Note: the PDK is modified. The flow below ran on ASAP7 with modified .lib files, in which the cells' delays, pin capacitances and power were randomly rescaled. The results are therefore not those of the original ASAP7. The other PDK files (.lef, .gds, wire RC) are unchanged.

[config.mk]
export PLATFORM = asap7
export DESIGN_NAME = lfsr_random_source_flat
export DESIGN_NICKNAME = d
export VERILOG_FILES = /design/src/rtl/lfsr_random_source_pkg.sv /design/src/rtl/lfsr_random_source_if.sv /design/src/rtl/lfsr_random_source_lfsr_core.sv /design/src/rtl/lfsr_random_source.sv /design/src/flat_wrapper.sv
export SDC_FILE = /design/constraint.sdc
export NUM_CORES = 1
export LEC_CHECK = 0
export BC_NLDM_LIB_FILES = /design/modified/asap7sc7p5t_AO_RVT_FF_nldm_211120.lib /design/modified/asap7sc7p5t_INVBUF_RVT_FF_nldm_220122.lib /design/modified/asap7sc7p5t_OA_RVT_FF_nldm_211120.lib /design/modified/asap7sc7p5t_SIMPLE_RVT_FF_nldm_211120.lib /design/modified/asap7sc7p5t_SEQ_RVT_FF_nldm_220123.lib
export BUFFER_PORTS_ARGS = -buffer_cell BUFx4_ASAP7_75t_R
export CAP_MARGIN = 40
export CORE_MARGIN = 2
export CORE_UTILIZATION = 49
export CORNER = BC
export CTS_CLUSTER_SIZE = 8
export DETAILED_ROUTE_END_ITERATION = 10
export PLACE_DENSITY = 0.86
export SLEW_MARGIN = 10
export SYNTH_ARGS = -nofsm -noshare
export SYNTH_HDL_FRONTEND = slang
export SYNTH_SLANG_ARGS = --single-unit
[constraint.sdc]
# times in ps, capacitances in fF
create_clock -name clk -period 210 [get_ports clk]
set_input_delay 42 -clock clk [delete_from_list [all_inputs] [get_ports clk]]
set_output_delay 42 -clock clk [all_outputs]
set_load 0.5 [all_outputs]
[src/rtl/lfsr_random_source_pkg.sv]
// Shared definitions for the LFSR random source: default feedback masks,
// the lockup-escape seed and the packer FSM state encoding.
package lfsr_random_source_pkg;

  // Packer FSM: FILL collects bits, HOLD presents a word until it is taken.
  typedef enum logic [0:0] {
    FILL = 1'b0,
    HOLD = 1'b1
  } fsm_e;

  // Loaded whenever the LFSR would be stuck at zero or a zero seed is written.
  localparam logic [31:0] LOCKUP_SEED_DEFAULT = 32'h0000_BEEF;

  // Maximal-length Fibonacci masks for the widths the game logic uses.
  localparam logic [31:0] TAPS_W8  = 32'h0000_00B8;
  localparam logic [31:0] TAPS_W16 = 32'h0000_B400;
  localparam logic [31:0] TAPS_W24 = 32'h00E1_0000;
  localparam logic [31:0] TAPS_W32 = 32'h8020_0003;

  // Default feedback mask for a given state width; unsupported widths
  // return zero so the instantiating module must supply its own mask.
  function automatic logic [31:0] default_taps(input int w);
    logic [31:0] taps;
    case (w)
      8:       taps = TAPS_W8;
      16:      taps = TAPS_W16;
      24:      taps = TAPS_W24;
      32:      taps = TAPS_W32;
      default: taps = 32'h0000_0000;
    endcase
    return taps;
  endfunction

endpackage

[src/rtl/lfsr_random_source_if.sv]
// Output word channel of the random source.
// Handshake: out_valid/out_data come from the producer; a word transfers on
// every rising clk edge where out_valid and out_ready are both high. Once
// out_valid is raised it stays high and out_data stays stable until that
// transfer; out_ready while out_valid is low has no effect.
interface lfsr_random_source_if #(
  parameter int OUT_W = 8
);
  logic             out_valid;
  logic             out_ready;
  logic [OUT_W-1:0] out_data;

  modport master (
    output out_valid,
    output out_data,
    input  out_ready
  );

  modport slave (
    input  out_valid,
    input  out_data,
    output out_ready
  );

endinterface

[src/rtl/lfsr_random_source_lfsr_core.sv]
// Free-running Fibonacci LFSR with entropy mixing, lockup escape and reseed.
// fb is the bit shifted in this cycle; fb_ok drops on the lockup-escape
// cycle so the consumer does not collect the forced bit.
module lfsr_core
  import lfsr_random_source_pkg::*;
#(
  parameter int               WIDTH       = 16,
  parameter logic [WIDTH-1:0] TAPS        = WIDTH'(default_taps(WIDTH)),
  parameter logic [WIDTH-1:0] SEED        = WIDTH'(1),
  parameter logic [WIDTH-1:0] LOCKUP_SEED = WIDTH'(LOCKUP_SEED_DEFAULT)
) (
  input  logic             clk,
  input  logic             rst,
  input  logic             entropy,
  input  logic             seed_load,
  input  logic [WIDTH-1:0] seed_value,
  output logic             fb,
  output logic             fb_ok,
  output logic [WIDTH-1:0] state
);

  logic [WIDTH-1:0] state_q;
  logic [WIDTH-1:0] state_d;

  // Next state: reseed beats the step; an all-zero state is replaced by the
  // lockup seed and its feedback bit is reported as 0 and not collectable.
  always_comb begin
    fb      = (^(state_q & TAPS)) ^ entropy;
    fb_ok   = 1'b1;
    state_d = {state_q[WIDTH-2:0], fb};
    if (state_q == '0) begin
      fb      = 1'b0;
      fb_ok   = 1'b0;
      state_d = LOCKUP_SEED;
    end
    if (seed_load) begin
      state_d = (seed_value == '0) ? LOCKUP_SEED : seed_value;
    end
  end

  // State register; steps every cycle regardless of downstream back-pressure.
  always_ff @(posedge clk or negedge rst) begin
    if (!rst) begin
      state_q <= SEED;
    end else begin
      state_q <= state_d;
    end
  end

  assign state = state_q;

endmodule

[src/rtl/lfsr_random_source.sv]
// Pseudorandom word source: packs LFSR bits into OUT_W-bit words, rejects
// words at or above a nonzero limit, and offers accepted words over a
// valid/ready channel. rst is asynchronous, active low, and is expected to
// be released synchronously to clk by the surrounding reset logic.
module lfsr_random_source
  import lfsr_random_source_pkg::*;
#(
  parameter int               WIDTH       = 16,
  parameter int               OUT_W       = 8,
  parameter logic [WIDTH-1:0] TAPS        = WIDTH'(default_taps(WIDTH)),
  parameter logic [WIDTH-1:0] SEED        = WIDTH'(1),
  parameter logic [WIDTH-1:0] LOCKUP_SEED = WIDTH'(LOCKUP_SEED_DEFAULT)
) (
  input  logic                 clk,
  input  logic                 rst,
  input  logic                 entropy,
  input  logic                 seed_load,
  input  logic [WIDTH-1:0]     seed_value,
  input  logic [OUT_W-1:0]     limit,
  output logic [7:0]           reject_cnt,
  lfsr_random_source_if.master out_if,
  output fsm_e                 dbg_state,
  output logic [WIDTH-1:0]     dbg_lfsr
);

  localparam int               CNT_W    = (OUT_W > 1) ? $clog2(OUT_W) : 1;
  localparam logic [CNT_W-1:0] LAST_BIT = CNT_W'(OUT_W - 1);

  logic             lfsr_fb;
  logic             lfsr_fb_ok;
  logic [WIDTH-1:0] lfsr_state;

  fsm_e             fsm_q, fsm_d;
  logic [CNT_W-1:0] bit_cnt_q, bit_cnt_d;
  logic [OUT_W-1:0] shift_q, shift_d;
  logic [OUT_W-1:0] data_q, data_d;
  logic             valid_q, valid_d;
  logic [7:0]       rej_q, rej_d;
  logic [OUT_W-1:0] candidate;

  lfsr_core #(
    .WIDTH      (WIDTH),
    .TAPS       (TAPS),
    .SEED       (SEED),
    .LOCKUP_SEED(LOCKUP_SEED)
  ) u_lfsr_core (
    .clk       (clk),
    .rst       (rst),
    .entropy   (entropy),
    .seed_load (seed_load),
    .seed_value(seed_value),
    .fb        (lfsr_fb),
    .fb_ok     (lfsr_fb_ok),
    .state     (lfsr_state)
  );

  // Packer FSM next state: reseed clears everything and drops any pending
  // word; FILL collects one bit per valid fb and checks the limit on the
  // last bit; HOLD waits for the consumer.
  always_comb begin
    fsm_d     = fsm_q;
    bit_cnt_d = bit_cnt_q;
    shift_d   = shift_q;
    data_d    = data_q;
    valid_d   = valid_q;
    rej_d     = rej_q;
    candidate = {shift_q[OUT_W-2:0], lfsr_fb};
    if (seed_load) begin
      fsm_d     = FILL;
      bit_cnt_d = '0;
      shift_d   = '0;
      valid_d   = 1'b0;
      rej_d     = '0;
    end else begin
      case (fsm_q)
        FILL: begin
          if (lfsr_fb_ok) begin
            shift_d = candidate;
            if (bit_cnt_q == LAST_BIT) begin
              bit_cnt_d = '0;
              if ((limit != '0) && (candidate >= limit)) begin
                rej_d = (rej_q == 8'hFF) ? rej_q : rej_q + 8'd1;
              end else begin
                data_d  = candidate;
                valid_d = 1'b1;
                fsm_d   = HOLD;
              end
            end else begin
              bit_cnt_d = bit_cnt_q + CNT_W'(1);
            end
          end
        end
        HOLD: begin
          if (out_if.out_ready) begin
            valid_d   = 1'b0;
            bit_cnt_d = '0;
            fsm_d     = FILL;
          end
        end
      endcase
    end
  end

  // Packer, output and reject-counter registers.
  always_ff @(posedge clk or negedge rst) begin
    if (!rst) begin
      fsm_q     <= FILL;
      bit_cnt_q <= '0;
      shift_q   <= '0;
      data_q    <= '0;
      valid_q   <= 1'b0;
      rej_q     <= '0;
    end else begin
      fsm_q     <= fsm_d;
      bit_cnt_q <= bit_cnt_d;
      shift_q   <= shift_d;
      data_q    <= data_d;
      valid_q   <= valid_d;
      rej_q     <= rej_d;
    end
  end

  assign out_if.out_valid = valid_q;
  assign out_if.out_data  = data_q;
  assign reject_cnt       = rej_q;
  assign dbg_state        = fsm_q;
  assign dbg_lfsr         = lfsr_state;

endmodule

[src/flat_wrapper.sv]
// flat-port wrapper written by rule: the top's interface ports become plain ports
module lfsr_random_source_flat import lfsr_random_source_pkg::*;
#(
  parameter int               WIDTH       = 16,
  parameter int               OUT_W       = 8,
  parameter logic [WIDTH-1:0] TAPS        = WIDTH'(default_taps(WIDTH)),
  parameter logic [WIDTH-1:0] SEED        = WIDTH'(1),
  parameter logic [WIDTH-1:0] LOCKUP_SEED = WIDTH'(LOCKUP_SEED_DEFAULT)
)
  (clk, rst, entropy, seed_load, seed_value, limit, reject_cnt, dbg_state, dbg_lfsr, out_if_out_valid, out_if_out_data, out_if_out_ready);
  lfsr_random_source_if #(.OUT_W(OUT_W)) out_if_i ();
  input  logic clk;
  input  logic rst;
  input  logic entropy;
  input  logic seed_load;
  input  logic [WIDTH-1:0] seed_value;
  input  logic [OUT_W-1:0] limit;
  output logic [7:0] reject_cnt;
  output fsm_e dbg_state;
  output logic [WIDTH-1:0] dbg_lfsr;
  output wire logic [$bits(out_if_i.out_valid)-1:0] out_if_out_valid;
  output wire logic [$bits(out_if_i.out_data)-1:0] out_if_out_data;
  input wire logic [$bits(out_if_i.out_ready)-1:0] out_if_out_ready;
  assign out_if_out_valid = out_if_i.out_valid;
  assign out_if_out_data = out_if_i.out_data;
  assign out_if_i.out_ready = out_if_out_ready;
  lfsr_random_source #(.WIDTH(WIDTH), .OUT_W(OUT_W), .TAPS(TAPS), .SEED(SEED), .LOCKUP_SEED(LOCKUP_SEED)) u_core (.clk(clk), .rst(rst), .entropy(entropy), .seed_load(seed_load), .seed_value(seed_value), .limit(limit), .reject_cnt(reject_cnt), .out_if(out_if_i), .dbg_state(dbg_state), .dbg_lfsr(dbg_lfsr));
endmodule
[asap7_excerpts/config.mk]
# Some lines of asap7/config.mk
# The design's config.mk overrides what is set with ?=.
export DONT_USE_CELLS          = *x1p*_ASAP7* *xp*_ASAP7*
export DONT_USE_CELLS          += SDF* ICG*
export IO_PLACER_H             ?= M4
export IO_PLACER_V             ?= M5
export MIN_ROUTING_LAYER       ?= M2
export MIN_CLK_ROUTING_LAYER   ?= M4
export MAX_ROUTING_LAYER       ?= M7
[asap7_excerpts/tech.lef]
# Some lines of asap7/lef/asap7_tech_1x_201209.lef
LAYER M1
  TYPE ROUTING ;
  DIRECTION VERTICAL ;
  PITCH 0.036 ;
  WIDTH 0.018 ;
END M1
LAYER M2
  TYPE ROUTING ;
  DIRECTION HORIZONTAL ;
  WIDTH 0.018 ;
  PITCH 0.045 0.036 ;
END M2
LAYER M3
  TYPE ROUTING ;
  DIRECTION VERTICAL ;
  PITCH 0.036 ;
  WIDTH 0.018 ;
END M3
LAYER M4
  TYPE ROUTING ;
  DIRECTION HORIZONTAL ;
  PITCH 0.048 ;
  WIDTH 0.024 ;
END M4
LAYER M5
  TYPE ROUTING ;
  DIRECTION VERTICAL ;
  PITCH 0.048 ;
  WIDTH 0.024 ;
END M5
LAYER M6
  TYPE ROUTING ;
  DIRECTION HORIZONTAL ;
  PITCH 0.064 ;
  WIDTH 0.032 ;
END M6
LAYER M7
  TYPE ROUTING ;
  DIRECTION VERTICAL ;
  PITCH 0.064 ;
  WIDTH 0.032 ;
  TYPE ROUTING ;
  DIRECTION VERTICAL ;
END M7
# Some lines of asap7/lef/asap7sc7p5t_28_R_1x_220121a.lef
SITE asap7sc7p5t
  CLASS CORE ;
  SIZE 0.054 BY 0.270 ;
END asap7sc7p5t
[asap7_excerpts/setRC.tcl]
# Some lines of asap7/setRC.tcl
# Resistance in kohm and capacitance in fF, per um of wire. Final timing uses extracted values instead.
set_layer_rc -layer M2 -resistance 4.62311E-02 -capacitance 1.84542E-01
set_layer_rc -layer M3 -resistance 3.63251E-02 -capacitance 1.53955E-01
set_layer_rc -layer M4 -resistance 2.03083E-02 -capacitance 1.89434E-01
set_layer_rc -layer M5 -resistance 1.93005E-02 -capacitance 1.71593E-01
set_layer_rc -layer M6 -resistance 1.18619E-02 -capacitance 1.76146E-01
set_layer_rc -layer M7 -resistance 1.25311E-02 -capacitance 1.47030E-01
set_wire_rc -signal -resistance 3.23151E-02 -capacitance 1.73323E-01
set_wire_rc -clock -resistance 5.13971E-02 -capacitance 1.44549E-01
[asap7_excerpts/modified/cells.lib]
/* Modified .lib (not the original ASAP7 values) */
/* An excerpt, not the whole library; the values are the modified ones that the flow read. Cells:
   for some kinds of gate, the type with the most instances after synthesis of the first run. Some
   cells of the worst setup path after layout of the first run are included. Delay tables are given
   for some arcs of that path, cut to the rows and columns near its slews and loads. Further tables
   are examples, with their first few index points only. All files have the units and conditions of
   the first. Everything else is left out. */
/* /design/modified/asap7sc7p5t_AO_RVT_FF_nldm_211120.lib (modified) */
library (asap7sc7p5t_AO_RVT_FF_nldm_211120) {
  delay_model : table_lookup;
  capacitive_load_unit (1,ff);
  leakage_power_unit : "1pW";
  time_unit : "1ps";
  voltage_unit : "1V";
  nom_voltage : 0.77;
  lu_table_template (delay_template_7x7_x1) {
    variable_1 : input_net_transition;
    variable_2 : total_output_net_capacitance;
  }
  cell (AO21x1_ASAP7_75t_R) {
    area : 0.08748;
    pin (Y) {
      direction : output;
      function : "(A1 * A2) + (B)";
      timing () {
        related_pin : "A1";
        timing_sense : positive_unate;
        timing_type : combinational;
        cell_rise (delay_template_7x7_x1) {
          index_1 ("5, 10, 20");
          index_2 ("0.72, 1.44");
          values ( \
            "8.98301, 10.6402", \
            "9.62264, 11.2825", \
            "10.6817, 12.3719" \
          );
        }
      }
    }
    pin (A1) {
      direction : input;
      capacitance : 0.595208;
    }
    pin (A2) {
      direction : input;
      capacitance : 0.608806;
    }
    pin (B) {
      direction : input;
      capacitance : 0.609084;
    }
  }
  cell (AOI21x1_ASAP7_75t_R) {
    area : 0.11664;
    leakage_power () {
      value : 60.5944;
    }
    pin (Y) {
      direction : output;
      function : "(!A1 * !B) + (!A2 * !B)";
    }
    pin (A1) {
      direction : input;
      capacitance : 1.1902;
    }
    pin (A2) {
      direction : input;
      capacitance : 1.04618;
    }
    pin (B) {
      direction : input;
      capacitance : 1.19196;
    }
  }
}
/* /design/modified/asap7sc7p5t_INVBUF_RVT_FF_nldm_220122.lib (modified) */
library (asap7sc7p5t_INVBUF_RVT_FF_nldm_211120) {
  lu_table_template (delay_template_7x7_x1) {
    variable_1 : input_net_transition;
    variable_2 : total_output_net_capacitance;
  }
  power_lut_template (power_template_7x7_x1) {
    variable_1 : input_transition_time;
    variable_2 : total_output_net_capacitance;
  }
  cell (BUFx2_ASAP7_75t_R) {
    area : 0.0729;
    leakage_power () {
      value : 46.0987;
    }
    pin (Y) {
      direction : output;
      function : "A";
    }
    pin (A) {
      direction : input;
      capacitance : 0.623205;
    }
  }
  cell (BUFx6f_ASAP7_75t_R) {
    area : 0.1458;
    pin (Y) {
      direction : output;
      function : "A";
      timing () {
        related_pin : "A";
        timing_sense : positive_unate;
        timing_type : combinational;
        cell_rise (delay_template_7x7_x1) {
          index_1 ("10, 20, 40");
          index_2 ("2.88, 5.76, 11.52");
          values ( \
            "15.6889, 17.7677, 21.3495", \
            "18.8072, 20.9101, 24.5074", \
            "23.0792, 25.2411, 28.9285" \
          );
        }
      }
    }
    pin (A) {
      direction : input;
      capacitance : 1.43981;
    }
  }
  cell (INVx1_ASAP7_75t_R) {
    area : 0.04374;
    leakage_power () {
      value : 33.5947;
    }
    pin (Y) {
      direction : output;
      function : "!A";
      timing () {
        related_pin : "A";
        timing_sense : negative_unate;
        timing_type : combinational;
        cell_rise (delay_template_7x7_x1) {
          index_1 ("5, 10, 20");
          index_2 ("0.72, 1.44, 2.88");
          values ( \
            "4.47881, 6.18182, 9.51658", \
            "5.75337, 7.632, 10.9517", \
            "7.55712, 10.0525, 13.9846" \
          );
        }
      }
      internal_power () {
        related_pin : "A";
        rise_power (power_template_7x7_x1) {
          index_1 ("5, 10, 20");
          index_2 ("0.72, 1.44");
          values ( \
            "0.149869, 0.154352", \
            "0.144299, 0.146996", \
            "0.146244, 0.147299" \
          );
        }
      }
    }
    pin (A) {
      direction : input;
      capacitance : 0.840971;
    }
  }
}
/* /design/modified/asap7sc7p5t_OA_RVT_FF_nldm_211120.lib (modified) */
library (asap7sc7p5t_OA_RVT_FF_nldm_211120) {
  lu_table_template (delay_template_7x7_x1) {
    variable_1 : input_net_transition;
    variable_2 : total_output_net_capacitance;
  }
  power_lut_template (power_template_7x7_x1) {
    variable_1 : input_transition_time;
    variable_2 : total_output_net_capacitance;
  }
  cell (OA21x2_ASAP7_75t_R) {
    area : 0.10206;
    pin (Y) {
      direction : output;
      function : "(A1 * B) + (A2 * B)";
      timing () {
        related_pin : "A2";
        timing_sense : positive_unate;
        timing_type : combinational;
        cell_rise (delay_template_7x7_x1) {
          index_1 ("5, 10, 20");
          index_2 ("1.44, 2.88, 5.76");
          values ( \
            "12.3236, 14.3805, 17.921", \
            "13.44, 15.4966, 19.0331", \
            "15.6482, 17.6995, 21.2376" \
          );
        }
      }
    }
    pin (A1) {
      direction : input;
      capacitance : 0.593623;
    }
    pin (A2) {
      direction : input;
      capacitance : 0.62255;
    }
    pin (B) {
      direction : input;
      capacitance : 0.610868;
    }
  }
  cell (OA22x2_ASAP7_75t_R) {
    area : 0.1458;
    leakage_power () {
      value : 109.28;
    }
    pin (Y) {
      direction : output;
      function : "(A1 * B1) + (A1 * B2) + (A2 * B1) + (A2 * B2)";
      internal_power () {
        related_pin : "B2";
        when : "(!A1 * A2 * !B1)";
        rise_power (power_template_7x7_x1) {
          index_1 ("5, 10");
          index_2 ("1.44, 2.88, 5.76");
          values ( \
            "0.20071, 0.20952, 0.21988", \
            "0.195342, 0.203804, 0.214274" \
          );
        }
      }
    }
    pin (A1) {
      direction : input;
      capacitance : 0.586381;
    }
    pin (A2) {
      direction : input;
      capacitance : 0.623607;
    }
    pin (B1) {
      direction : input;
      capacitance : 0.540675;
    }
    pin (B2) {
      direction : input;
      capacitance : 0.593478;
    }
  }
}
/* /design/modified/asap7sc7p5t_SIMPLE_RVT_FF_nldm_211120.lib (modified) */
library (asap7sc7p5t_SIMPLE_RVT_FF_nldm_250407) {
  lu_table_template (delay_template_7x7) {
    variable_1 : input_net_transition;
    variable_2 : total_output_net_capacitance;
  }
  cell (AND3x1_ASAP7_75t_R) {
    area : 0.08748;
    cell_leakage_power : 47.7169;
    leakage_power () {
      value : 47.7169;
    }
    pin (Y) {
      direction : output;
      function : "(A * B * C)";
      timing () {
        related_pin : "B";
        timing_sense : positive_unate;
        timing_type : combinational;
        cell_rise (delay_template_7x7) {
          index_1 ("5, 10");
          index_2 ("0.72, 1.44, 2.88");
          values ( \
            "11.573, 13.3701, 16.4399", \
            "12.2258, 14.0178, 17.0905" \
          );
        }
      }
    }
    pin (A) {
      direction : input;
      capacitance : 0.738254;
    }
    pin (B) {
      direction : input;
      capacitance : 0.692065;
    }
    pin (C) {
      direction : input;
      capacitance : 0.729321;
    }
  }
  cell (NAND2x1_ASAP7_75t_R) {
    area : 0.08748;
    cell_leakage_power : 42.3532;
    leakage_power () {
      value : 42.3532;
    }
    pin (Y) {
      direction : output;
      function : "(!A) + (!B)";
      timing () {
        related_pin : "A";
        timing_sense : negative_unate;
        timing_type : combinational;
        cell_rise (delay_template_7x7) {
          index_1 ("5, 10, 20");
          index_2 ("0.72, 1.44, 2.88");
          values ( \
            "6.2815, 7.90333, 11.0559", \
            "7.60912, 9.24064, 12.4147", \
            "9.95838, 11.8996, 15.1988" \
          );
        }
      }
    }
    pin (A) {
      direction : input;
      capacitance : 1.15451;
    }
    pin (B) {
      direction : input;
      capacitance : 1.15619;
    }
  }
  cell (NOR2x1_ASAP7_75t_R) {
    area : 0.08748;
    cell_leakage_power : 49.084;
    leakage_power () {
      value : 49.084;
    }
    pin (Y) {
      direction : output;
      function : "(!A * !B)";
      timing () {
        related_pin : "A";
        timing_sense : negative_unate;
        timing_type : combinational;
        cell_rise (delay_template_7x7) {
          index_1 ("5, 10");
          index_2 ("0.72, 1.44");
          values ( \
            "7.55087, 9.65316", \
            "8.90717, 11.0766" \
          );
        }
      }
    }
    pin (A) {
      direction : input;
      capacitance : 1.27464;
    }
    pin (B) {
      direction : input;
      capacitance : 1.2919;
    }
  }
  cell (OR4x1_ASAP7_75t_R) {
    area : 0.10206;
    cell_leakage_power : 53.2663;
    leakage_power () {
      value : 53.2663;
    }
    pin (Y) {
      direction : output;
      function : "(A) + (B) + (C) + (D)";
      timing () {
        related_pin : "A";
        timing_sense : positive_unate;
        timing_type : combinational;
        cell_rise (delay_template_7x7) {
          index_1 ("5, 10, 20");
          index_2 ("0.72, 1.44");
          values ( \
            "9.66634, 11.6622", \
            "11.0475, 13.0457", \
            "12.9514, 14.9894" \
          );
        }
      }
    }
    pin (A) {
      direction : input;
      capacitance : 0.630653;
    }
    pin (B) {
      direction : input;
      capacitance : 0.589099;
    }
    pin (C) {
      direction : input;
      capacitance : 0.587841;
    }
    pin (D) {
      direction : input;
      capacitance : 0.605225;
    }
  }
  cell (TIEHIx1_ASAP7_75t_R) {
    area : 0.04374;
    cell_leakage_power : 0.804307;
    leakage_power () {
      value : 0.804307;
    }
    pin (H) {
      direction : output;
      function : "1";
    }
  }
  cell (XNOR2x2_ASAP7_75t_R) {
    area : 0.16038;
    cell_leakage_power : 91.0754;
    leakage_power () {
      value : 91.0754;
    }
    pin (Y) {
      direction : output;
      function : "(A * B) + (!A * !B)";
      timing () {
        related_pin : "B";
        timing_sense : non_unate;
        timing_type : combinational;
        cell_rise (delay_template_7x7) {
          index_1 ("5, 10");
          index_2 ("1.44, 2.88");
          values ( \
            "18.4552, 20.5237", \
            "19.7907, 21.8528" \
          );
        }
      }
    }
    pin (A) {
      direction : input;
      capacitance : 1.34198;
    }
    pin (B) {
      direction : input;
      capacitance : 1.25778;
    }
  }
}
/* /design/modified/asap7sc7p5t_SEQ_RVT_FF_nldm_220123.lib (modified) */
library (asap7sc7p5t_SEQ_RVT_FF_nldm_220123) {
  lu_table_template (delay_template_7x7) {
    variable_1 : input_net_transition;
    variable_2 : total_output_net_capacitance;
  }
  power_lut_template (passive_power_template_7x1) {
    variable_1 : input_transition_time;
  }
  cell (DFFASRHQNx1_ASAP7_75t_R) {
    area : 0.37908;
    leakage_power () {
      value : 127.75;
    }
    pin (QN) {
      direction : output;
      function : "IQN";
      timing () {
        related_pin : "CLK";
        timing_sense : non_unate;
        timing_type : rising_edge;
        cell_rise (delay_template_7x7) {
          index_1 ("20, 40");
          index_2 ("2.88, 5.76");
          values ( \
            "51.0465, 60.8223", \
            "55.0141, 64.7892" \
          );
        }
      }
    }
    pin (CLK) {
      direction : input;
      capacitance : 0.548436;
      internal_power () {
        when : "(!D * !RESETN * !SETN * !QN)";
        rise_power (passive_power_template_7x1) {
          index_1 ("5, 10, 20");
          values ( \
            "0.324465, 0.31977, 0.315223" \
          );
        }
      }
    }
    pin (D) {
      direction : input;
      capacitance : 0.679538;
    }
    pin (RESETN) {
      direction : input;
      capacitance : 0.875171;
    }
    pin (SETN) {
      direction : input;
      capacitance : 1.26926;
    }
    ff (IQN,IQNN) {
      clear : "!SETN";
      clocked_on : "CLK";
      next_state : "!D";
      preset : "!RESETN";
    }
  }
}
Results with the modified .lib:
=== Yosys cells after proc, flatten, opt, wreduce, memory -nomap -nowiden ===
Index checks and enable logic that the tools add are counted.

* Logic and storage cells: 66
* Input port bits: 29
* Register bits after elaboration: 44

* Add/subtract/negate cells: 2
* Equality and inequality tests: 9
* Multiplexer cells: 30
* Reduce and logical (&&, ||, !) cells: 12
* Bitwise gates (word level): 5
* Magnitude comparators: 1

{| class="wikitable"
|+ Operators by type and width
! kind !! number
|-
| $mux 16 || 3
|-
| $mux 8 || 6
|-
| $logic_not 16->1 || 2
|-
| $mux 7 || 3
|-
| $reduce_xor 16->1 || 1
|-
| $mux 3 || 4
|-
| $mux 1 || 11
|-
| $reduce_and 5->1 || 2
|-
| $ne 3x3->1 const B || 3
|-
| $add 8x1->8 const B || 1
|-
| $eq 8x8->1 const B || 1
|-
| $ge 8x8->1 || 1
|-
| $reduce_bool 8->1 || 1
|-
| $ne 2x2->1 const B || 3
|-
| $pmux 3 s2 || 1
|-
| $not 1->1 || 4
|-
| $pmux 1 s2 || 2
|-
| $reduce_and 2->1 || 2
|-
| $reduce_and 4->1 || 1
|-
| $reduce_bool 2->1 || 2
|-
| $add 3x1->3 const B || 1
|-
| $eq 3x3->1 const B || 1
|-
| $ne 3x2->1 const B || 1
|-
| $logic_and 1x1->1 || 1
|-
| $xor 1x1->1 || 1
|}

=== Logic depth before layout (Yosys ltp) ===
Gate-level depths: netlist of the first run.

* Depth after elaboration: 10
* Gate-level depth with buffers: 9
* Depth with buffers taken out: 7

=== Modules after synthesis ===
From an unflattened synthesis of the first run, not the netlist that was laid out.

* Cells, all modules: 245
* Area, all modules: 34.773 sq um

{| class="wikitable"
|+ By module, submodules not included
! module !! times used !! cells an instance !! area an instance (sq um)
|-
| lfsr_random_source || 1 || 171 || 23.182
|-
| lfsr_core || 1 || 74 || 11.591
|}

=== Worst setup path after synthesis of the first run ===
Ideal clock, no wire load.

* Kind: register to register
* Start: register u_core.u_lfsr_core.state_q[13] (netlist: u_core.u_lfsr_core.state[13])
* End: register u_core.valid_q (netlist: u_core.out_if.out_valid)
* Data required time: 195.3 ps
* Cell stages (with the launch flop): 9
* Library setup time: 14.7 ps
* Arrival: 203.7 ps
* Path slack: -8.4 ps
* Path through: DFFASRHQNx1 XNOR2x1 XNOR2x2 XNOR2x2 OA211x2 NOR2x2 BUFx6f AND4x1 OA22x2

* Longest elaborated chain between the ends: 7

{| class="wikitable"
|+ RTL lines
! element !! RTL line !! source
|-
| start, declared || lfsr_random_source_lfsr_core.sv:22 || <nowiki>logic [WIDTH-1:0] state_q;</nowiki>
|-
| start signal, assigned || lfsr_random_source_lfsr_core.sv:46 || <nowiki>state_q <= state_d;</nowiki>
|-
| $reduce_xor 16->1 || lfsr_random_source_lfsr_core.sv:28 || <nowiki>fb = (^(state_q & TAPS)) ^ entropy;</nowiki>
|-
| $xor 1x1->1 || lfsr_random_source_lfsr_core.sv:28 ||
|-
| $mux 1 || lfsr_random_source_lfsr_core.sv:31 || <nowiki>if (state_q == '0) begin</nowiki>
|-
| $ge 8x8->1 || lfsr_random_source.sv:81 || <nowiki>if ((limit != '0) && (candidate >= limit)) begin</nowiki>
|-
| $logic_and 1x1->1 || lfsr_random_source.sv:81 ||
|-
| $ne 3x3->1 (no line) || n/a ||
|-
| $reduce_and 4->1 (no line) (*) || n/a ||
|-
| end signal, assigned || lfsr_random_source.sv:118 || <nowiki>valid_q <= valid_d;</nowiki>
|-
| end, declared || lfsr_random_source.sv:37 || <nowiki>logic valid_q, valid_d;</nowiki>
|}

Mark *: on every way between the ends. The rest lies on a longest branch, timed or not.
A chain may end at the register's enable or synchronous reset.

=== Final worst setup path of the first run ===
* Start: register u_core.u_lfsr_core.state_q[13] (netlist: u_core.u_lfsr_core.state[13])
* End: register u_core.rej_q[1] (netlist: u_core.reject_cnt[1])

* Longest elaborated chain between the ends: 7

{| class="wikitable"
|+ RTL lines
! element !! RTL line !! source
|-
| $reduce_xor 16->1 || lfsr_random_source_lfsr_core.sv:28 ||
|-
| $xor 1x1->1 || lfsr_random_source_lfsr_core.sv:28 ||
|-
| $mux 1 || lfsr_random_source_lfsr_core.sv:31 ||
|-
| $ge 8x8->1 || lfsr_random_source.sv:81 ||
|-
| $logic_and 1x1->1 || lfsr_random_source.sv:81 ||
|-
| $reduce_bool 2->1 (no line) || n/a ||
|-
| $reduce_and 5->1 (no line) (*) || n/a ||
|-
| end signal, assigned || lfsr_random_source.sv:119 || <nowiki>rej_q <= rej_d;</nowiki>
|-
| end, declared || lfsr_random_source.sv:38 || <nowiki>logic [7:0] rej_q, rej_d;</nowiki>
|}

Marked as above.

=== The excerpt's cells in the synthesized netlist of the first run ===
{| class="wikitable"
|+ Instances and area
! cell !! number !! area (sq um)
|-
| DFFASRHQNx1 || 44 || 16.680
|-
| INVx1 || 42 || 1.837
|-
| OA22x2 || 15 || 2.187
|-
| AND3x1 || 15 || 1.312
|-
| NAND2x1 || 11 || 0.962
|-
| AOI21x1 || 10 || 1.166
|-
| AO21x1 || 10 || 0.875
|-
| XNOR2x2 || 9 || 1.443
|-
| OR4x1 || 8 || 0.816
|-
| BUFx2 || 7 || 0.510
|-
| OA21x2 || 5 || 0.510
|-
| NOR2x1 || 5 || 0.437
|-
| BUFx6f || 1 || 0.146
|-
| TIEHIx1 || 1 || 0.044
|-
| other types (15) || 55 || 6.313
|-
| total || 238 || 35.240
|}

=== Cell delays on the worst setup path of the routed design of the first run ===
Extracted parasitics: loads include the wires, and delays are computed at the effective capacitance, not at the whole load.

* Kind: register to register
* Launch clock arrival: 53.0 ps

{| class="wikitable"
|+ Arc by arc
! cell !! arc !! edges !! input wire delay (ps) !! input slew (ps) !! load (fF) !! arc delay (ps)
|-
| DFFASRHQNx1 || CLK->QN || rise->rise || 0.0 || 39.2 || 2.97 || 55.1
|-
| XNOR2x1 || B->Y || rise->rise || 0.2 || 28.4 || 1.38 || 17.6
|-
| XNOR2x2 || B->Y || rise->fall || 0.1 || 15.4 || 1.40 || 24.3
|-
| XNOR2x2 || B->Y || fall->rise || 0.2 || 8.1 || 1.56 || 19.4
|-
| OA211x2 || A2->Y || rise->rise || 0.2 || 8.4 || 5.75 || 22.0
|-
| OA21x2 || A2->Y || rise->rise || 0.3 || 18.8 || 4.67 || 19.2
|-
| BUFx6f || A->Y || rise->rise || 0.9 || 15.8 || 1.92 || 16.8
|-
| AO21x1 || A1->Y || rise->rise || 0.0 || 6.7 || 1.02 || 9.9
|-
| AND3x1 || B->Y || rise->rise || 0.1 || 6.9 || 1.21 || 13.0
|}

* Arrival: 252.3 ps
* Data required time: 248.4 ps
* Path slack: -3.9 ps

Results with the modified .lib:
==> metrics.txt, run 1 <==
final setup vio count 11; worst-path cell with the longest stage delay DFFASRHQNx1_ASAP7_75t_R; reg2reg start u_core.u_lfsr_core.state[13]$_DFF_PN0_; delay of the slowest cell on the worst path 55 ps; number of storage elements in the synthesis netlist 44; count of cell instances traversed by the critical path 8; kind of path behind the tightest hold check primary input to asynchronous set/reset pin; Final ANT Viol Nets 0; Reg2Reg Capture Point u_core.reject_cnt[1]$_DFFE_PN0P_; Yosys cell types 29; cell-by-cell listing of the critical path XNOR2x1 > XNOR2x2 > XNOR2x2 > OA211x2 > OA21x2 > BUFx6f > AO21x1 > AND3x1; count of inserted antenna diode cells 0; number of standard-cell rows in the floorplan 30; Synth-to-Final Area Change 35.0%; remaining routing DRC violations 0; crit-path leading delay family XOR/XNOR gates; final estimated routing congestion in global placement 0.585; count of maximum capacitance violations 0; number of pins with negative max-slew slack in the final report 0; Mapped Area 35.2 sq um; Detailed Place HPWL 655 um; depth of the worst register-to-register path 8; buffer and inverter count on the worst path 1; post-route non-filler standard cell count approximately 430; failing checks negative setup slack; period utilisation layout 102%; Num Clock Sinks 44; violation count after the first detailed-routing iteration 74; global-route congestion overflow total 0; CP Launch Point u_core.u_lfsr_core.state[13]$_DFF_PN0_; I/O pin total 63; H-tree depth 2; worst max-slew margin expressed relative to the limit 63.7%; M2 track demand over resource 12.5%; critical path arrival 252 ps; Root Buffer Master BUFx2_ASAP7_75t_R; wire length of the first global-routing pass approximately 1.3 mm; timing-limited maximum frequency 4670 MHz; final standard cell utilization of the core 69.7%; cell leakage power 16.8 nW; Power Density 18400 nW/um^2; M4 GRT Util 3.93%; cts-stage hold buffer count 0; reg-to-reg slack, setup -4 ps; die width 12.5 um; Placed Cells incl. Taps 418; maximum number of pins on one net before global-route repair 45; Starting Density 51.6%; final setup skew 6.31 ps; number of buffers added by the clock tree synthesis step 5; category of the worst setup path launch point flip-flop; Layout Nets 395; warnings from Yosys 1; Total Die Area 156 sq um; most used routing layer in global routing M3; Hold Vio Cnt, Final 0; syn_area_per_cell ~0.15 sq um; clock tree from TritonCTS done; most common library cell in the layout ignoring fill and taps BUFx4_ASAP7_75t_R; outcome finished, violations left; via count 2690; post-route minimum period 214 ps; clock slew at the register clock pins of the worst setup and hold paths approximately 39 ps; deepest clock path buffer count 2; clock latency reported for the late side of the worst-skew pair 53 ps; highest net fanout along the worst path 5; cells after synthesis 238; share of layout cells above drive strength 1 37.4%; global routing M3 resource utilization 12.5%; IO Port Bufs 62; setup repair after global routing missed its margin yes; kind of capture point of the worst setup path flip-flop; average wire per cell in the routed design ~1.8 um; die height approximately 12 um; commonest cells after routing, fill and taps aside BUFx4_ASAP7_75t_R, DFFASRHQNx1_ASAP7_75t_R, TIEHIx1_ASAP7_75t_R, INVx1_ASAP7_75t_R, BUFx3_ASAP7_75t_R; Detailed Routing Iterations Pass 1 2; worst supply voltage drop on vdd 0.00516 V; Critical Path End u_core.reject_cnt[1]$_DFFE_PN0P_; Total Routing Usage GR under 10%; Seq/Total Area, Yosys 47.3%; via/cell ratio between 6 and 7; Std-Cell Core Area 68.2 sq um; worst-margin pin slew ~120 ps; worst-case setup margin in the final layout -3.91 ps; final routed wirelength across all metal layers slightly below 800 um; buffers inserted during post-CTS setup optimization 0; kind of critical path flip-flop to flip-flop; CP most frequent cell XNOR2x2_ASAP7_75t_R; required time at the endpoint of the critical path 248 ps; number of global-route vias before repair 2624
[routing by layer]
layer  wire, um  vias to the layer above
M1            -                     1040
M3          377                      196
M6            0                        0
M2          249                     1421
M4          113                       31
M5           32                        2
M7            0                        -
[kinds of logic (layout without fill, tap and decap cells)]
kind of cell	after synthesis	in the layout	synth area share [%]
AOI/OAI and AO/OA	62	62	21.6
xor gates and xnor gates	11	11	5.05
buffers and inverters	50	134	7.07
DFF	44	44	47.3
other	1	44	0.124
and+or+nand+nor	70	71	18.8
[worst min path at each step]
stage                                       endpoint  cells after the start
2_1_floorplan  u_core.u_lfsr_core.state[0]$_DFF_PN1_                      0
3_3_place_gp   u_core.out_if.out_data[1]$_DFFE_PN0P_                      1
3_5_place_dp   u_core.out_if.out_data[2]$_DFFE_PN0P_                      1
4_1_cts        u_core.u_lfsr_core.state[0]$_DFF_PN1_                      2
5_1_grt        u_core.u_lfsr_core.state[0]$_DFF_PN1_                      2
6_report       u_core.u_lfsr_core.state[3]$_DFF_PN0_                      1
[worst reg2reg max path: stages (launching register included)]
cell and delay (ps):
DFFASRHQNx1_ASAP7_75t_R 55, XNOR2x1_ASAP7_75t_R 18, XNOR2x2_ASAP7_75t_R 24, XNOR2x2_ASAP7_75t_R 20
OA211x2_ASAP7_75t_R 22, OA21x2_ASAP7_75t_R 20, BUFx6f_ASAP7_75t_R 18, AO21x1_ASAP7_75t_R 10
AND3x1_ASAP7_75t_R 13
[cells in the mapped netlist]
library cell / count / area share [%]
XNOR2x2_ASAP7_75t_R: 9 / 4.1
OR4x1_ASAP7_75t_R: 8 / 2.3
OA22x2_ASAP7_75t_R: 15 / 6.2
NAND2x1_ASAP7_75t_R: 11 / 2.7
BUFx6f_ASAP7_75t_R: 1 / 0.41
XNOR2x1_ASAP7_75t_R: 1 / 0.50
NOR2x2_ASAP7_75t_R: 1 / 0.41
XOR2x2_ASAP7_75t_R: 1 / 0.46
OR3x1_ASAP7_75t_R: 6 / 1.5
AND5x1_ASAP7_75t_R: 2 / 0.66
OAI21x1_ASAP7_75t_R: 5 / 1.7
AO21x2_ASAP7_75t_R: 2 / 0.58
TIEHIx1_ASAP7_75t_R: 1 / 0.12
NOR2x1_ASAP7_75t_R: 5 / 1.2
OR2x2_ASAP7_75t_R: 3 / 0.74
AND4x1_ASAP7_75t_R: 10 / 2.9
OA21x2_ASAP7_75t_R: 5 / 1.4
AO32x1_ASAP7_75t_R: 1 / 0.33
BUFx2_ASAP7_75t_R: 7 / 1.4
AOI211x1_ASAP7_75t_R: 1 / 0.50
AND2x2_ASAP7_75t_R: 5 / 1.2
INVx1_ASAP7_75t_R: 42 / 5.2
OR5x1_ASAP7_75t_R: 4 / 1.3
AND3x1_ASAP7_75t_R: 15 / 3.7
AOI21x1_ASAP7_75t_R: 10 / 3.3
OA211x2_ASAP7_75t_R: 3 / 0.99
DFFASRHQNx1_ASAP7_75t_R: 44 / 47
OAI22x1_ASAP7_75t_R: 10 / 4.1
AO21x1_ASAP7_75t_R: 10 / 2.5
[timing repair]
item,in CTS,in global routing
endpoints found under the setup margin,10,12
gates cloned,1,0
pin swaps,5,2
gates resized for setup,1,0
[power by group]
part	leakage (nW)	internal (mW)	switching [mW]	total, mW
combinational	13.1	0.202	0.116	0.317
clock	0.322	0.0892	0.108	0.197
sequential	3.33	0.309	0.0512	0.360
total	16.8	0.600	0.275	0.875
[layout make-up]
class / count / area (sq um)
Multi-Input combinational cell: 144 / 16.2
Sequential cell: 44 / 16.7
Clock buffer: 6 / 0.685
Timing Repair Buffer: 85 / 8.46
Inverter: 42 / 1.84
Clock inverter: 1 / 0.0583
Fill cell: 360 / 20.7
Tie cell: 44 / 1.92
Tap cell: 60 / 1.75
[state kept, by name, summed over array words and instances, names as in the netlist]
signal and flops:
u_core.bit_cnt_q 3, u_core.shift_q 7, u_core.reject_cnt 8, u_core.dbg_state 1, u_core.out_if.out_valid 1, u_core.u_lfsr_core.state 16, u_core.out_if.out_data 8
[through the flow]
step / TNS [ps] / total power [mW] / area [sq um] / setup WS (ps) / hold WS, ps
after global placement: -273 / 0.684 / 46.7 / -19.1 / 37.7
after CTS: -7.36 / 0.880 / 47.6 / -1.79 / 6.69
after global routing: -62.0 / 0.905 / 47.6 / -6.77 / 3.94
after floorplan: -13.2 / 0.532 / 37.1 / -7.33 / 16.0
final: -15.6 / 0.875 / 47.6 / -3.91 / 3.55
after detailed placement: -298 / 0.688 / 46.7 / -21.4 / 37.7
No activity file was read; power rests on OpenSTA's default activity.
==> run 2, diff against run 1 <==
SYNTH_HIERARCHICAL = 1   (was unset)
SYNTH_MINIMUM_KEEP_SIZE = 0   (was unset)
Results with the modified .lib:
==> run 2 against run 1 <==
Compared with the run above:
- the run still ends with negative setup slack unresolved
- register-to-register slack worse by 56 ps
- final cell count up 4.0%
- non-clock buffer count up 13
- hold slack better by 0.84 ps
- clock power down 23%
- maximum frequency down 21%
- core utilization up 1.1 points
- design area up 0.86%
- global-route usage about the same
- largest power group unchanged
- count of clock-buffer cells in the layout unchanged
==> metrics.txt, run 2 <==
outcome finished, violations left; failing checks negative setup slack; maximum number of pins on one net before global-route repair 45 (unchanged); timing-limited maximum frequency 3710 MHz (-21%); cell type contributing the most total cell area after synthesis DFFASRHQNx1_ASAP7_75t_R; Detailed Routing Iterations Pass 1 4 (+2); Starting Density 51.3% (-0.36 points); average wire per cell in the routed design 1.77 um (-2.2%); Yosys cell types 32 (+10%); clock slew at the register clock pins of the worst setup and hold paths 37 ps (-3 ps); most used standard cell by instance count after synthesis INVx1_ASAP7_75t_R; violation count after the first detailed-routing iteration 81 (+9.5%); remaining routing DRC violations 0 (unchanged); count of maximum capacitance violations 0 (unchanged); sw power 209 uW (-24%); worst supply voltage drop on vdd 0.00390 V (-25%); switching share of total power 31.8% (+0.36 points); fill cell total of the finished layout 337 (-6.4%); share of layout cells above drive strength 1 43.1% (+5.6 points); I/O pin total 63 (unchanged); most common library cell in the layout ignoring fill and taps BUFx4_ASAP7_75t_R; final setup vio count 18 (+7); setup repair after global routing missed its margin yes; Mapped Area 34.8 sq um (-1.3%); kind of path behind the tightest hold check primary input to asynchronous set/reset pin; deepest clock path buffer count 2 (unchanged); number of buffers added by the clock tree synthesis step 5 (unchanged); wire length of the first global-routing pass 1.23 mm (-2.1%); post-route minimum period 270 ps (+55.6 ps); count of inserted antenna diode cells 0 (unchanged); Seq/Total Area, Yosys 48.0% (+0.64 points); final total power 659 uW (-25%); die height 12.4 um (-0.45%); period utilisation layout 128% (+26 points); Layout Nets 412 (+4.3%); final routed wirelength across all metal layers 786 um (+1.7%); final estimated routing congestion in global placement 0.566 (-3.3%); hold slack 4.39 ps (+0.839 ps); required time at the endpoint of the critical path 250 ps (+2 ps); Power Density 13700 nW/um^2 (-25%); H-tree depth 2 (unchanged); IO Port Bufs 62 (unchanged); fraction of synthesized cell area taken by the top area cell type 48.0% (+0.64 points); Num Clock Sinks 44 (unchanged); warnings from Yosys 34 (+33); Std-Cell Core Area 67.8 sq um (-0.64%); Detailed Place HPWL 608 um (-7.2%); final standard cell utilization of the core 70.8% (+1.1 points); clock tree from TritonCTS done; Total Die Area 154 sq um (-0.90%); kind of capture point of the worst setup path flip-flop; Root Buffer Master BUFx2_ASAP7_75t_R; cell internal power dissipation 449 uW (-25%); final setup skew 4.77 ps (-1.53 ps); number of storage elements in the synthesis netlist 44 (unchanged); clock group share of total power 23.0% (+0.4 points); clock latency reported for the late side of the worst-skew pair 52 ps (about the same); syn_area_per_cell 0.142 sq um (-4.1%); Placed Cells incl. Taps 429 (+2.6%); worst max-slew margin expressed relative to the limit 65.8% (+2.1 points); post-route non-filler standard cell count 443 (+4.0%); flip-flop count of the largest register, all copies and words added 16 (unchanged); cell leakage power 17.9 nW (+6.8%); Hold Vio Cnt, Final 0 (unchanged); number of standard-cell rows in the floorplan 30 (unchanged); number of global-route vias before repair 2647 (+0.88%); Final ANT Viol Nets 0 (unchanged); cells after synthesis 245 (+2.9%); Comb pwr share 34.2% (-2.1 points); kind of critical path flip-flop to flip-flop; global-route congestion overflow total 0 (unchanged); proportion of synthesized flip-flops having asynchronous set or reset 100% (unchanged); commonest cells after routing, fill and taps aside BUFx4_ASAP7_75t_R, INVx1_ASAP7_75t_R, DFFASRHQNx1_ASAP7_75t_R, TIEHIx1_ASAP7_75t_R, BUFx3_ASAP7_75t_R; via count 2745 (+2.0%); biggest area contributors in the synthesized netlist DFFASRHQNx1_ASAP7_75t_R, INVx1_ASAP7_75t_R, NAND2x1_ASAP7_75t_R; Synth-to-Final Area Change 37.9%; reg-to-reg slack, setup -60 ps (-56 ps); highest net fanout along the worst path 9 (+4); register share of total power 42.8% (+1.7 points); category of the worst setup path launch point flip-flop; worst-margin pin slew 110 ps (-6.65 ps); top cells by instance count after synthesis INVx1_ASAP7_75t_R, DFFASRHQNx1_ASAP7_75t_R, NAND2x1_ASAP7_75t_R, OA21x2_ASAP7_75t_R, OA22x2_ASAP7_75t_R; critical path arrival 310 ps (+57 ps); number of pins with negative max-slew slack in the final report 0 (unchanged); Total Routing Usage GR 6.22% (-0.034 points); Primary FF master, synth DFFASRHQNx1_ASAP7_75t_R; die width 12.4 um (-0.45%); worst-case setup margin in the final layout -59.5 ps (-55.6 ps); via/cell ratio 6.20 (-1.9%)
==> run 2: cell count changes after synthesis, moves of 8 or more <==
cell                 previous run  this run
OAI22x1_ASAP7_75t_R            10         1
INVx1_ASAP7_75t_R              42        55
AOI21x1_ASAP7_75t_R            10         2
NAND2x1_ASAP7_75t_R            11        27
OA21x2_ASAP7_75t_R              5        18
==> run 2: cell type report <==
class	instances	area (sq um)	area share (%)
clock buffers	6	0.437	0.912
clock inverters	1	0.0583	0.122
inverters	55	2.43	5.08
multi-input cells	135	14.8	30.9
flip-flops and latches	44	16.7	34.8
well taps	60	1.75	3.65
tie cells	44	1.92	4.01
repair buffers	98	9.86	20.5
==> run 2: stage by stage <==
stage          area, sq um  TNS [ps]  setup slack, ps
6_report              48.0      -902            -59.5
5_1_grt               48.0      -945            -60.8
4_1_cts               47.3      -864            -56.1
3_5_place_dp          46.6      -671            -51.0
3_3_place_gp          46.6      -620            -48.0
2_1_floorplan         36.9      -661            -59.6
==> run 2: cell families (layout without fill, tap and decap cells) <==
group                      Yosys count  after routing  synth area share (%)
xor gates and xnor gates             7              7                  3.23
adders and majority gates            1              1                 0.377
DFF                                 44             44                  48.0
other                                2             44                 0.252
and+or+nand+nor                     67             67                  18.2
buffers and inverters               65            160                  10.0
AOI/OAI and AO/OA                   59             60                  20.0
==> run 2: power groups by stage <==
stage	clock [mW]	sequential, mW	combinational, mW
floorplan	0	0.286	0.115
global placement	0	0.289	0.222
detailed placement	0	0.289	0.223
CTS	0.151	0.282	0.226
global route	0.160	0.284	0.235
finish	0.151	0.282	0.225
==> run 2: final timing paths <==
check | start | end | cells past startpoint
worst min-delay path | rst | u_core/shift_q[1]$_DFFE_PN0P_ | 1
worst max register to register | u_core/u_lfsr_core/state[10]$_DFF_PN0_ | u_core/out_if.out_data[1]$_DFFE_PN0P_ | 12
worst max-delay path | u_core/u_lfsr_core/state[10]$_DFF_PN0_ | u_core/out_if.out_data[1]$_DFFE_PN0P_ | 12
min in group clk | seed_value[0] | u_core/u_lfsr_core/state[0]$_DFF_PN1_ | 2
worst min register to register | u_core/out_if.out_valid$_DFFE_PN0P_ | u_core/out_if.out_valid$_DFFE_PN0P_ | 1
max in group asynchronous | rst | u_core/u_lfsr_core/state[0]$_DFF_PN1_ | 1
==> run 2: per-layer routing <==
layer | GRT usage (%) | routed length, um
M2 | 11.7 | 254
M3 | 13.0 | 393
M4 | 3.51 | 99
M5 | 2.15 | 38
M6 | 0 | 0
M7 | 0 | 0
==> run 2: what timing repair did <==
item / in CTS / in global routing
endpoints found under the hold margin: 0 / 1
endpoints found under the setup margin: 19 / 19
resized for setup: 3 / 1
hold buffers: 0 / 1
pin swaps: 2 / 1
setup buffers: 1 / 3
cloned: 1 / 1
==> run 2: worst max-delay path, stage by stage, from the launching register on <==
cell and delay (ps):
DFFASRHQNx1_ASAP7_75t_R 55, XNOR2x2_ASAP7_75t_R 26, XNOR2x2_ASAP7_75t_R 19, XNOR2x2_ASAP7_75t_R 24, AND2x4_ASAP7_75t_R 10, INVx3_ASAP7_75t_R 4, AO21x1_ASAP7_75t_R 10, AOI211x1_ASAP7_75t_R 9
OA21x2_ASAP7_75t_R 15, OR5x1_ASAP7_75t_R 35, BUFx6f_ASAP7_75t_R 25, NAND2x1_ASAP7_75t_R 8, OA21x2_ASAP7_75t_R 13
